## src/rtl/sample_window_stats.sv

```systemverilog
// sample_window_stats: gathers 2**WIN_LOG2 accepted samples per window and
// publishes min, max, truncated mean (and optionally the largest step between
// consecutive samples) through a valid/ready result register.
// Optional feature macro: STATS_DELTA_EN (enables the res_delta datapath;
// when undefined res_delta is tied to zero).
//
// state | meaning
// EMPTY | result register holds nothing, res_valid=0
// FULL  | result register holds an unconsumed window result, res_valid=1
module sample_window_stats #(
  parameter int DATA_W   = 8,
  parameter int WIN_LOG2 = 3
) (
  input  logic              clk,
  input  logic              rst_n,
  input  logic              ena,
  input  logic [DATA_W-1:0] sample_in,
  input  logic              sample_valid,
  input  logic              res_ready,
  input  logic              ovr_clr,
  output logic              res_valid,
  output logic [DATA_W-1:0] res_min,
  output logic [DATA_W-1:0] res_max,
  output logic [DATA_W-1:0] res_mean,
  output logic [DATA_W-1:0] res_delta,
  output logic              overrun
);

  localparam int SUM_W = DATA_W + WIN_LOG2;

  typedef enum logic {EMPTY = 1'b0, FULL = 1'b1} state_t;

  state_t              r_state;
  state_t              w_state_nxt;
  logic [WIN_LOG2-1:0] r_cnt;
  logic [DATA_W-1:0]   r_min;
  logic [DATA_W-1:0]   r_max;
  logic [SUM_W-1:0]    r_sum;
  logic [DATA_W-1:0]   r_res_min;
  logic [DATA_W-1:0]   r_res_max;
  logic [DATA_W-1:0]   r_res_mean;
  logic                r_ovr;

  logic                w_acc;
  logic                w_first;
  logic                w_done;
  logic                w_load;
  logic                w_ovr_set;
  logic [DATA_W-1:0]   w_min_nxt;
  logic [DATA_W-1:0]   w_max_nxt;
  logic [SUM_W-1:0]    w_sum_nxt;

  // Acceptance and window-position decode; the first sample never looks at stale values
  always_comb begin
    w_acc     = ena & sample_valid;
    w_first   = (r_cnt == '0);
    w_done    = w_acc & (r_cnt == {WIN_LOG2{1'b1}});
    w_min_nxt = (w_first || (sample_in < r_min)) ? sample_in : r_min;
    w_max_nxt = (w_first || (sample_in > r_max)) ? sample_in : r_max;
    w_sum_nxt = w_first ? SUM_W'(sample_in) : (r_sum + SUM_W'(sample_in));
  end

  // Running accumulators and sample counter; only accepted samples advance them
  always_ff @(posedge clk) begin
    if (!rst_n) begin
      r_cnt <= '0;
      r_min <= '0;
      r_max <= '0;
      r_sum <= '0;
    end else if (w_acc) begin
      r_cnt <= r_cnt + 1'b1;
      r_min <= w_min_nxt;
      r_max <= w_max_nxt;
      r_sum <= w_sum_nxt;
    end
  end

  // Result-register FSM next state plus load / overrun decisions
  always_comb begin
    w_state_nxt = r_state;
    w_load      = 1'b0;
    w_ovr_set   = 1'b0;
    case (r_state)
      EMPTY: begin
        if (w_done) begin
          w_state_nxt = FULL;
          w_load      = 1'b1;
        end
      end
      FULL: begin
        if (w_done) begin
          w_load    = res_ready;
          w_ovr_set = ~res_ready;
        end else if (res_ready) begin
          w_state_nxt = EMPTY;
        end
      end
    endcase
  end

  // FSM state register
  always_ff @(posedge clk) begin
    if (!rst_n) r_state <= EMPTY;
    else        r_state <= w_state_nxt;
  end

  // Result registers capture the window including its completing sample
  always_ff @(posedge clk) begin
    if (!rst_n) begin
      r_res_min  <= '0;
      r_res_max  <= '0;
      r_res_mean <= '0;
    end else if (w_load) begin
      r_res_min  <= w_min_nxt;
      r_res_max  <= w_max_nxt;
      r_res_mean <= w_sum_nxt[SUM_W-1:WIN_LOG2];
    end
  end

  // Sticky overrun; a new discard in the same cycle as a clear keeps it set
  always_ff @(posedge clk) begin
    if (!rst_n)         r_ovr <= 1'b0;
    else if (w_ovr_set) r_ovr <= 1'b1;
    else if (ovr_clr)   r_ovr <= 1'b0;
  end

`ifdef STATS_DELTA_EN
  logic [DATA_W-1:0] r_prev;
  logic [DATA_W-1:0] r_delta;
  logic [DATA_W-1:0] r_res_delta;
  logic [DATA_W-1:0] w_diff;
  logic [DATA_W-1:0] w_delta_nxt;

  // Unsigned step size against the previous sample of this window
  always_comb begin
    w_diff      = (sample_in >= r_prev) ? (sample_in - r_prev) : (r_prev - sample_in);
    w_delta_nxt = w_first ? '0 : ((w_diff > r_delta) ? w_diff : r_delta);
  end

  // Previous-sample and running/result delta registers
  always_ff @(posedge clk) begin
    if (!rst_n) begin
      r_prev      <= '0;
      r_delta     <= '0;
      r_res_delta <= '0;
    end else begin
      if (w_acc) begin
        r_prev  <= sample_in;
        r_delta <= w_delta_nxt;
      end
      if (w_load) r_res_delta <= w_delta_nxt;
    end
  end

  assign res_delta = r_res_delta;
`else
  assign res_delta = '0;
`endif

  assign res_valid = (r_state == FULL);
  assign res_min   = r_res_min;
  assign res_max   = r_res_max;
  assign res_mean  = r_res_mean;
  assign overrun   = r_ovr;

endmodule

```

## config.mk

```make
export PLATFORM = asap7
export DESIGN_NAME = sample_window_stats
export DESIGN_NICKNAME = d
export VERILOG_FILES = /design/src/rtl/sample_window_stats.sv
export SDC_FILE = /design/constraint.sdc
export NUM_CORES = 1
export LEC_CHECK = 0
export BUFFER_PORTS_ARGS = -buffer_cell BUFx2_ASAP7_75t_R
export CAP_MARGIN = 20
export CORE_ASPECT_RATIO = 0.5
export CORE_MARGIN = 1
export CORE_UTILIZATION = 54
export CORNER = TC
export DETAILED_ROUTE_END_ITERATION = 12
export PLACE_DENSITY = 0.89
export SYNTH_ARGS = -nofsm -noshare
export SYNTH_HDL_FRONTEND = slang
export SYNTH_SLANG_ARGS = --single-unit
```

## constraint.sdc

```tcl
# times in ps, capacitances in fF
create_clock -name clk -period 405 [get_ports clk]
set_input_delay 81 -clock clk [delete_from_list [all_inputs] [get_ports clk]]
set_output_delay 81 -clock clk [all_outputs]
set_load 0.5 [all_outputs]
```

==> results of run 1 <==
-- critical path: cells and delay by family (launching register included) --
kind / cells / cell delay, ps
compound gates: 4 / 126
fa+ha+maj: 2 / 73
buf+inv: 2 / 41
flops: 1 / 58
simple gates: 2 / 60
-- report_power, final --
part / internal, mW / total, mW / switching [mW]
sequential: 0.169 / 0.175 / 0.00592
clock: 0.0319 / 0.0832 / 0.0513
combinational: 0.0367 / 0.0799 / 0.0431
total: 0.238 / 0.338 / 0.100
-- routing by layer --
| layer | global-route usage [%] | part of all wire (%) | up-vias |
|---|---|---|---|
| M1 | - | - | 1621 |
| M2 | 20.55 | 38 | 2187 |
| M3 | 17.42 | 47 | 291 |
| M4 | 2.559 | 12 | 33 |
| M5 | 1.879 | 2.7 | 0 |
| M6 | 0 | 0 | 0 |
| M7 | 0 | 0 | - |
-- stage by stage --
stage	total power [mW]	std cells	util, %	setup WS (ps)
6_report	0.3384	544	60.89	33.29
5_1_grt	0.3476	544	60.89	21.91
4_1_cts	0.3378	544	60.89	35.48
3_5_place_dp	0.2615	536	60.08	9.689
3_3_place_gp	0.2604	536	60.08	11.99
2_1_floorplan	0.2517	470	-	9.052
-- cells by family (layout without fill, tap and decap cells) --
kind of cell	after synthesis	count (layout)	synth area share, %
AO/OA/AOI/OAI	112	112	23.97
XOR/XNOR	18	18	5.333
adder cells (fa/ha/maj)	6	6	1.589
buffers and inverters	99	123	10.34
flip-flops	56	56	30.16
other	1	8	0.08080
AND/OR/NAND/NOR	171	171	28.52
-- cell usage in the layout, fill, tap and decap left out, types with 18 or more instances in the layout --
master,synthesis,layout
AND2x2,33,33
NAND2x1,19,19
INVx1,61,61
AND3x1,48,48
AO21x1,31,31
OA211x2,18,18
OR3x1,40,40
BUFx2,33,41
DFFHQNx1,56,56
OA21x2,28,28
-- cell type report --
| cell class | instances | area (um2) |
|---|---|---|
| Sequential cell | 56 | 16.33 |
| Clock buffer | 8 | 0.7727 |
| Inverter | 62 | 2.726 |
| Fill cell | 475 | 37.21 |
| Tie cell | 8 | 0.3499 |
| Tap cell | 50 | 1.458 |
| Timing Repair Buffer | 53 | 4.126 |
| Multi-Input combinational cell | 307 | 32.16 |
-- registers in the layout, summed over array words and instances, names as in the netlist --
register and flops:
res_mean 8, r_min 8, res_min 8, r_cnt 3
r_sum 11, res_valid 1, res_max 8, r_max 8
overrun 1
-- how the worst max path moves through the flow --
stage	startpoint	endpoint	slack [ps]	cells past startpoint
2_1_floorplan	sample_in[0]	r_sum[10]$_SDFFE_PN0P_	9	10
3_3_place_gp	sample_in[0]	r_sum[10]$_SDFFE_PN0P_	12	10
3_5_place_dp	sample_in[0]	r_sum[10]$_SDFFE_PN0P_	10	10
4_1_cts	r_sum[0]$_SDFFE_PN0P_	res_mean[6]$_SDFFE_PN0P_	35	10
5_1_grt	r_sum[0]$_SDFFE_PN0P_	res_mean[6]$_SDFFE_PN0P_	22	10
6_report	r_sum[0]$_SDFFE_PN0P_	res_mean[6]$_SDFFE_PN0P_	33	10
==> out/results.ini, run 1 <==
[pwr]
vdd_drop_max_mv=1.876
leakagePower_nw=54.02
power_density_mw_per_mm2=5842

[clocking]
clock_sinks=56
clock_latency_ps=60
ctsHoldBuffers=0
cts_tree=done
path_clk_slew_ps=30
post-cts-setup-buffer-count=0
clk_path_buf_depth=2
cts_buffers=5
cts_resized=0
root_buffer=BUFx4
cts_max_level=2

[global_routing]
grt_pass1_vias=3783
grt_usage_pct=8.791
overflow=0
grt_max_degree=42
grt_pass1_wl_mm=1.693

[layout]
area_growth_pct=7.001
fin_area_um2=57.93
layout-drive-gt1-share_pct=36.44
num-nets-final=508
insertedDiodeCount=0

[placed_design]
dpl.hpwl_um=753.2
post_dp_cell_area_um2=57.15
gp_congestion=0.5524
io_buffers=39

[yosys]
synth_flop_cell=DFFHQNx1
synth_top_area_cell=DFFHQNx1
synth-seq-cells=56
synth_async_sr_flop_share_pct=0
yosys-top-cells-count=61 x INVx1, 56 x DFFHQNx1, 48 x AND3x1, 40 x OR3x1
avgSynthCellArea_um2=0.1169
synth.top_cells.by_area=DFFHQNx1 30%, AND3x1 7.8%, OR3x1 6.5%, AND2x2 5.3%, OA21x2 5.3%
synth.distinct_cells=38
ys_seq_area_share_pct=30.16
netlist_instances=463
yosysTopAreaCellShare_pct=30.16
ys_warn_count=1
syn_area_um2=54.14
synth_most_common_cell=INVx1

[worst_hold_path]
worstHoldPathType=input pin to flip-flop
hp-start=ovr_clr
hold-path-cell-count=4
min_to=overrun$_SDFFE_PN0P_

[timing]
hold_violations=0
setup_tns_ps=0
rsz0062_at_grt=false
skew_ps=3.753
max_freq_mhz=2690
post-route-period-util_pct=91.78
worstMarginPinSlew_ps=130.4
fin_crit_ps=371.7
setup_violations=0
whs_ps=40.92
slew_headroom_pct=59.26
final_max_slew_viol_count=0

[detailed_routing]
ant_nets=0
vias_per_cell=7.596
routedWlPerCell_um=1.908
via_count=4132
wl_mm=1.038
drt_iter0_drc=132
drc=0
drt-m2-wl_um=398
dr_wl_m4_um=126
dr.pass1.iters=4
m3_length_um=483

[floorplanning]
ios=48
dieArea_um2=146.7
core_um2=95.13
die_h_um=9.080
die_width_um=16.16
start_util_pct=56.90
placementRows=25

[critical_path]
crit_slowest_cell=DFFHQNx1
cpMostUsedCell=INVx1
rr_startpoint=r_sum[0]$_SDFFE_PN0P_
rr_endpoint=res_mean[6]$_SDFFE_PN0P_
crit_chain=INVx1 > AND2x2 > FAx1 > INVx1 > MAJx2 > AO221x1 > OA211x2 > OA21x2 > OR3x1 > AOI21x1
reg2reg_depth=10
cp-end-kind=flip-flop
critPathLaunchType=flip-flop
path_class=flip-flop to flip-flop
critical_path.max_stage_delay_ps=58
r2r_setup_slack_ps=33
crit_path_max_fanout=5
required_ps=452
arrival_ps=418

[flow_run]
cap_violations=0

[status]
status=finished, final reports clean

No activity file was read; power rests on OpenSTA's default activity.
==> run 2: changes to the inputs <==
- CORE_UTILIZATION: 54 -> 35
- PLACE_DENSITY: 0.89 -> 0.6
==> run 2 against run 1 <==
Register-to-register slack is essentially flat. Cell count increased by 2.8%. Via count down 1.9%. Combinational power about the same.
==> out/results.ini, run 2 (synthesis results as in run 1) <==
[timing]
hold_violations=0  ; unchanged
slew_headroom_pct=58.12  ; -1.1 points
setup_tns_ps=0  ; unchanged
worstMarginPinSlew_ps=134.0  ; +3.646 ps
setup_violations=0  ; unchanged
fin_crit_ps=372.3  ; +0.6156 ps
post-route-period-util_pct=91.93  ; +0.15 points
rsz0062_at_grt=false
max_freq_mhz=2686  ; -0.17%
final_max_slew_viol_count=0  ; unchanged
skew_ps=4.117  ; +0.3645 ps

[clocking]
cts_resized=0  ; unchanged
clk_path_buf_depth=2  ; unchanged
post-cts-setup-buffer-count=0  ; unchanged
clock_sinks=56  ; unchanged
cts_buffers=5  ; unchanged
ctsHoldBuffers=0  ; unchanged
cts_tree=done
clock_latency_ps=60  ; about the same
cts_max_level=2  ; unchanged
path_clk_slew_ps=31  ; about the same
root_buffer=BUFx4

[global_routing]
overflow=0  ; unchanged
grt_max_degree=29  ; -31%
grt_pass1_vias=3718  ; -1.7%
grt_usage_pct=6.557  ; -2.2 points
grt_pass1_wl_mm=1.783  ; +5.3%

[worst_hold_path]
min_to=overrun$_SDFFE_PN0P_
hold-path-cell-count=4  ; unchanged
worstHoldPathType=input pin to flip-flop
hp-start=ovr_clr

[pwr]
p_clk_share_pct=25.7  ; +1.1 points
pwr-share-seq_pct=50.9  ; -0.9 points
internal_power_mw=0.2415  ; +1.5%
vdd_drop_max_mv=1.493  ; -20%
power.switching_mw=0.1020  ; +1.7%
power_density_mw_per_mm2=5859  ; +0.29%
p_sw_share_pct=29.69  ; +0.050 points
p_comb_share_pct=23.3  ; -0.3 points
leakagePower_nw=54.83  ; +1.5%

[critical_path]
cpMostUsedCell=INVx1
critical_path.max_stage_delay_ps=59  ; about the same
crit_chain=INVx1 > AND2x2 > FAx1 > INVx1 > MAJx2 > AO221x1 > OA211x2 > OA21x2 > OR3x1 > AOI21x1
r2r_setup_slack_ps=33  ; about the same
required_ps=452  ; about the same
path_class=flip-flop to flip-flop
rr_startpoint=r_sum[0]$_SDFFE_PN0P_
crit_slowest_cell=DFFHQNx1
reg2reg_depth=10  ; unchanged
critPathLaunchType=flip-flop
rr_endpoint=res_mean[6]$_SDFFE_PN0P_
crit_path_max_fanout=5  ; unchanged
cp-end-kind=flip-flop
arrival_ps=420  ; about the same

[layout]
fin_cells=559  ; +2.8%
final_common_cell=INVx1
largest_reg_flops=11  ; unchanged
num-nets-final=510  ; +0.39%
layout-drive-gt1-share_pct=36.57  ; +0.13 points
final_cell_mix=61 x INVx1, 56 x DFFHQNx1, 48 x AND3x1, 40 x OR3x1, 40 x BUFx2
insertedDiodeCount=0  ; unchanged
regMostFlops=r_sum
area_growth_pct=8.321

[floorplanning]
die_width_um=19.59  ; +21%
ios=48  ; unchanged
placementRows=32  ; +28%
die_h_um=10.79  ; +19%
start_util_pct=35.70  ; -21 points
core_um2=151.6  ; +59%
dieArea_um2=211.4  ; +44%

[detailed_routing]
vias_per_cell=7.252  ; -4.5%
ant_nets=0  ; unchanged
drc=0  ; unchanged
drt_iter0_drc=64  ; -52%
dr.pass1.iters=3  ; -1
via_count=4054  ; -1.9%
routedWlPerCell_um=1.996  ; +4.6%
wl_mm=1.116  ; +7.5%

[placed_design]
gp_congestion=0.5519  ; about the same
io_buffers=39  ; unchanged
post-place-cells=552  ; +3.0%
dpl.hpwl_um=804.2  ; +6.8%

[flow_run]
cap_violations=0  ; unchanged

[status]
status=finished, final reports clean

[run 2: worst max path at each step]
stage | from | to | slack (ps) | cells after the start
finish | r_sum[0]$_SDFFE_PN0P_ | res_mean[6]$_SDFFE_PN0P_ | 33 | 10
detailed placement | sample_in[0] | r_sum[10]$_SDFFE_PN0P_ | 8 | 10
floorplan | sample_in[0] | r_sum[10]$_SDFFE_PN0P_ | 9 | 10
global placement | sample_in[0] | r_sum[10]$_SDFFE_PN0P_ | 9 | 10
CTS | r_sum[0]$_SDFFE_PN0P_ | res_mean[6]$_SDFFE_PN0P_ | 34 | 10
global route | r_sum[0]$_SDFFE_PN0P_ | res_mean[6]$_SDFFE_PN0P_ | 20 | 10
[run 2: routing by layer]
layer | part of all wire, % | wire length, um | vias to the layer above | track usage (%)
M7 | 0 | 0 | - | 0
M3 | 42 | 474 | 191 | 11.78
M4 | 8.1 | 90 | 29 | 2.169
M6 | 0 | 0 | 0 | 0
M1 | - | - | 1624 | -
M5 | 3.0 | 34 | 0 | 1.641
M2 | 46 | 516 | 2210 | 16.34
[run 2: area by class of cell]
cell class	count	area, um2
Timing Repair Buffer	55	4.418
Multi-Input combinational cell	307	32.16
Sequential cell	56	16.33
Fill cell	799	92.99
Tie cell	8	0.3499
Tap cell	64	1.866
Clock buffer	7	0.7873
Inverter	62	2.726
[run 2: per-stage QoR]
step | total power [mW] | hold slack, ps | utilization [%] | worst slack [ps] | instance area (um2)
2_1_floorplan | 0.2517 | 50.46 | - | 9.052 | 54.44
3_3_place_gp | 0.2619 | 52.25 | 38.15 | 9.308 | 57.85
3_5_place_dp | 0.2620 | 52.29 | 38.15 | 7.541 | 57.85
4_1_cts | 0.3450 | 38.75 | 38.67 | 34.39 | 58.64
5_1_grt | 0.3533 | 39.88 | 38.67 | 20.29 | 58.64
6_report | 0.3436 | 40.17 | 38.67 | 32.67 | 58.64
[run 2: worst max-delay path, delay by kind of cell, from the launching register on]
kind	cells	cell delay, ps
AOI/OAI and AO/OA	4	123
adders and majority gates	2	77
buffers and inverters	2	41
DFF	1	59
and+or+nand+nor	2	59
[run 2: power groups by stage]
| stage | sequential [mW] | clock, mW | combinational [mW] |
|---|---|---|---|
| final | 0.175 | 0.0884 | 0.0801 |
| after global routing | 0.175 | 0.0939 | 0.0840 |
| after CTS | 0.175 | 0.0900 | 0.0800 |
| after detailed placement | 0.182 | 0 | 0.0798 |
| after global placement | 0.182 | 0 | 0.0796 |
| after floorplan | 0.181 | 0 | 0.0705 |
==> run 3: changes to the inputs <==
- ABC_AREA: unset -> 1
==> run 3 against run 2 <==
Critical path depth up 1. Setup slack better by 71 ps. Non-clock buffer count down 9.
==> out/results.ini, run 3 <==
[critical_path]
rr_startpoint=r_sum[0]$_SDFFE_PN0P_
cp-end-kind=flip-flop
path_buf_inv=3  ; +1
cp_top_family=simple AND/OR/NAND/NOR gates
crit_slowest_cell=DFFHQNx1
path_class=flip-flop to flip-flop
critPathLaunchType=flip-flop
rr_endpoint=r_sum[6]$_SDFFE_PN0P_
crit_path_max_fanout=3  ; -2
reg2reg_depth=11  ; +1
critical_path.max_stage_delay_ps=62  ; +4 ps
arrival_ps=348  ; -71 ps
required_ps=452  ; about the same
crit_chain=INVx1 > NAND2x1 > INVx1 > FAx1 > INVx1 > NAND3x1 > NOR3x1 > NOR2x1 > XOR2x2 > AOI21x1 > AOI21x1
r2r_setup_slack_ps=103  ; +71 ps
cpMostUsedCell=INVx1

[global_routing]
grt_pass1_wl_mm=1.835  ; +2.9%
grt_usage_pct=6.398  ; -0.16 points
overflow=0  ; unchanged
grt_pass1_vias=3705  ; -0.35%
grt_max_degree=31  ; +6.9%

[pwr]
vdd_drop_max_mv=1.933  ; +29%
power_density_mw_per_mm2=6759  ; +15%
leakagePower_nw=50.88  ; -7.2%
p_clk_share_pct=31.5  ; +5.8 points
p_comb_share_pct=25.9  ; +2.6 points
internal_power_mw=0.2840  ; +18%
power.switching_mw=0.1346  ; +32%
p_sw_share_pct=32.14  ; +2.5 points
pwr-share-seq_pct=42.6  ; -8.3 points
p_total_mw=0.4186  ; +22%

[yosys]
avgSynthCellArea_um2=0.1170  ; about the same
netlist_instances=494  ; +6.7%
yosysTopAreaCellShare_pct=28.26  ; -1.9 points
synth-xor-area-share_pct=5.551  ; +0.22 points
synth_flop_cell=DFFHQNx1
ys_warn_count=1  ; unchanged
synth_simple_gate_area_share_pct=24.83  ; -3.7 points
synth_top_area_cell=DFFHQNx1
yosys-top-cells-count=77 x NAND2x1, 69 x AOI21x1, 61 x INVx1, 59 x AO21x1, 56 x DFFHQNx1
synth_fa_ha_area_share_pct=0.8075  ; -0.78 points
synth.distinct_cells=33  ; -13%
synth_most_common_cell=NAND2x1
synth-compound-area-share_pct=29.75  ; +5.8 points
synth_comb_area_leader=compound AO/OA/AOI/OAI gates
syn_area_um2=57.78  ; +6.7%
synth.top_cells.by_area=DFFHQNx1 28%, AOI21x1 14%, NAND2x1 12%, AO21x1 8.9%, OAI21x1 5.5%
ys_seq_area_share_pct=28.26  ; -1.9 points
synth-seq-cells=56  ; unchanged
synth_async_sr_flop_share_pct=0  ; unchanged

[clocking]
ctsHoldBuffers=0  ; unchanged
cts_max_level=2  ; unchanged
clk_path_buf_depth=2  ; unchanged
cts_resized=0  ; unchanged
cts_buffers=5  ; unchanged
cts_tree=done
clock_latency_ps=63  ; +2 ps
post-cts-setup-buffer-count=0  ; unchanged
clock_sinks=56  ; unchanged
root_buffer=BUFx4
path_clk_slew_ps=35  ; +4 ps

[status]
status=finished, final reports clean

[layout]
final_cell_mix=77 x NAND2x1, 69 x AOI21x1, 61 x INVx1, 59 x AO21x1, 56 x DFFHQNx1
final_common_cell=NAND2x1
fin_cells=585  ; +4.7%
largest_reg_flops=11  ; unchanged
insertedDiodeCount=0  ; unchanged
regMostFlops=r_sum
post-route-util_pct=38.31  ; -0.36 points
layout-drive-gt1-share_pct=20.23  ; -16 points
fillers=813  ; +1.8%
area_growth_pct=7.191
num-nets-final=533  ; +4.5%

[timing]
final_max_slew_viol_count=0  ; unchanged
rsz0062_at_grt=false
worstMarginPinSlew_ps=151.9  ; +17.87 ps
hold_violations=0  ; unchanged
skew_ps=5.316  ; +1.199 ps
setup_violations=0  ; unchanged
setup_tns_ps=0  ; unchanged
max_freq_mhz=3317  ; +23%
slew_headroom_pct=52.53  ; -5.6 points
fin_ws_ps=103.5  ; +70.81 ps
post-route-period-util_pct=74.45  ; -17 points
fin_crit_ps=301.5  ; -70.81 ps

[flow_run]
cap_violations=0  ; unchanged

[detailed_routing]
routedWlPerCell_um=1.966  ; -1.5%
dr.pass1.iters=4  ; +1
drc=0  ; unchanged
via_count=3948  ; -2.6%
wl_mm=1.150  ; +3.0%
drt-m2-wl_um=557  ; +7.9%
vias_per_cell=6.749  ; -6.9%
dr_wl_m4_um=88  ; -2.2%
ant_nets=0  ; unchanged
m3_length_um=481  ; +1.5%
drt_iter0_drc=44  ; -31%

[floorplanning]
start_util_pct=35.74  ; +0.039 points
placementRows=33  ; +3.1%
core_um2=161.7  ; +6.6%
ios=48  ; unchanged
dieArea_um2=223.6  ; +5.7%
die_width_um=20.17  ; +3.0%
die_h_um=11.09  ; +2.7%

[worst_hold_path]
worstHoldPathType=input pin to flip-flop
min_to=r_cnt[1]$_SDFFE_PN0P_
hold-path-cell-count=2  ; -2
hp-start=rst_n

[placed_design]
post-place-cells=577  ; +4.5%
gp_congestion=0.5720  ; +3.6%
dpl.hpwl_um=868.7  ; +8.0%
io_buffers=39  ; unchanged
preCtsSetupSlack_ps=64.43  ; +56.89 ps

==> run 3: per-layer routing <==
metal  track usage [%]  part of all wire [%]  up-vias
M7                   0                     0        -
M2               16.50                    48     2155
M6                   0                     0        0
M5               1.316                   2.0        0
M3               11.33                    42      158
M1                   -                     -     1606
M4               2.020                   7.7       29
==> run 3: worst max-delay path by stage <==
stage	from	endpoint	slack (ps)	cells after the start
after detailed placement	sample_in[0]	res_mean[3]$_SDFFE_PN0P_	64	11
final	r_sum[0]$_SDFFE_PN0P_	r_sum[6]$_SDFFE_PN0P_	103	11
after CTS	r_sum[0]$_SDFFE_PN0P_	r_sum[6]$_SDFFE_PN0P_	106	11
after floorplan	sample_in[0]	r_sum[6]$_SDFFE_PN0P_	84	11
after global routing	r_sum[0]$_SDFFE_PN0P_	r_sum[6]$_SDFFE_PN0P_	88	11
after global placement	sample_in[0]	res_mean[3]$_SDFFE_PN0P_	65	11
==> run 3: through the flow <==
step	hold slack [ps]	instance area, um2
global route	41.72	61.94
finish	44.11	61.94
floorplan	64.43	58.09
global placement	66.00	60.45
CTS	43.86	61.94
detailed placement	66.39	60.45
==> run 3: power by group through the flow <==
stage	combinational (mW)	clock [mW]	sequential (mW)
3_5_place_dp	0.109	0	0.186
5_1_grt	0.114	0.139	0.179
4_1_cts	0.109	0.134	0.178
2_1_floorplan	0.101	0	0.184
3_3_place_gp	0.108	0	0.186
6_report	0.108	0.132	0.178
==> run 3: cells by family (layout without fill, tap and decap cells) <==
kind of cell,count (synthesis),count (layout)
xor+xnor,20,20
buf+inv,104,122
compound gates,162,162
fa+ha+maj,3,3
simple gates,148,148
flops,56,56
other cells,1,8
==> run 3: final cells by class <==
type                       count  area, um2  share of cell area, %
multi-input combinational    333      35.21                  56.85
timing repair buffer          46      3.514                  5.673
clock inverter                 1     0.1021                 0.1648
tie                            8     0.3499                 0.5650
tap                           66      1.925                  3.107
sequential                    56      16.33                  26.37
inverter                      68      3.120                  5.038
clock buffer                   7      1.385                  2.236
==> run 3: worst register-to-register path, delay by kind of cell (launching register included) <==
kind                       cells  stage delay, ps
and+or+nand+nor                4              80
adders and majority gates      1              37
buffers and inverters          3              54
DFF                            1              62
xor gates and xnor gates       1              24
AOI/OAI and AO/OA              2              29
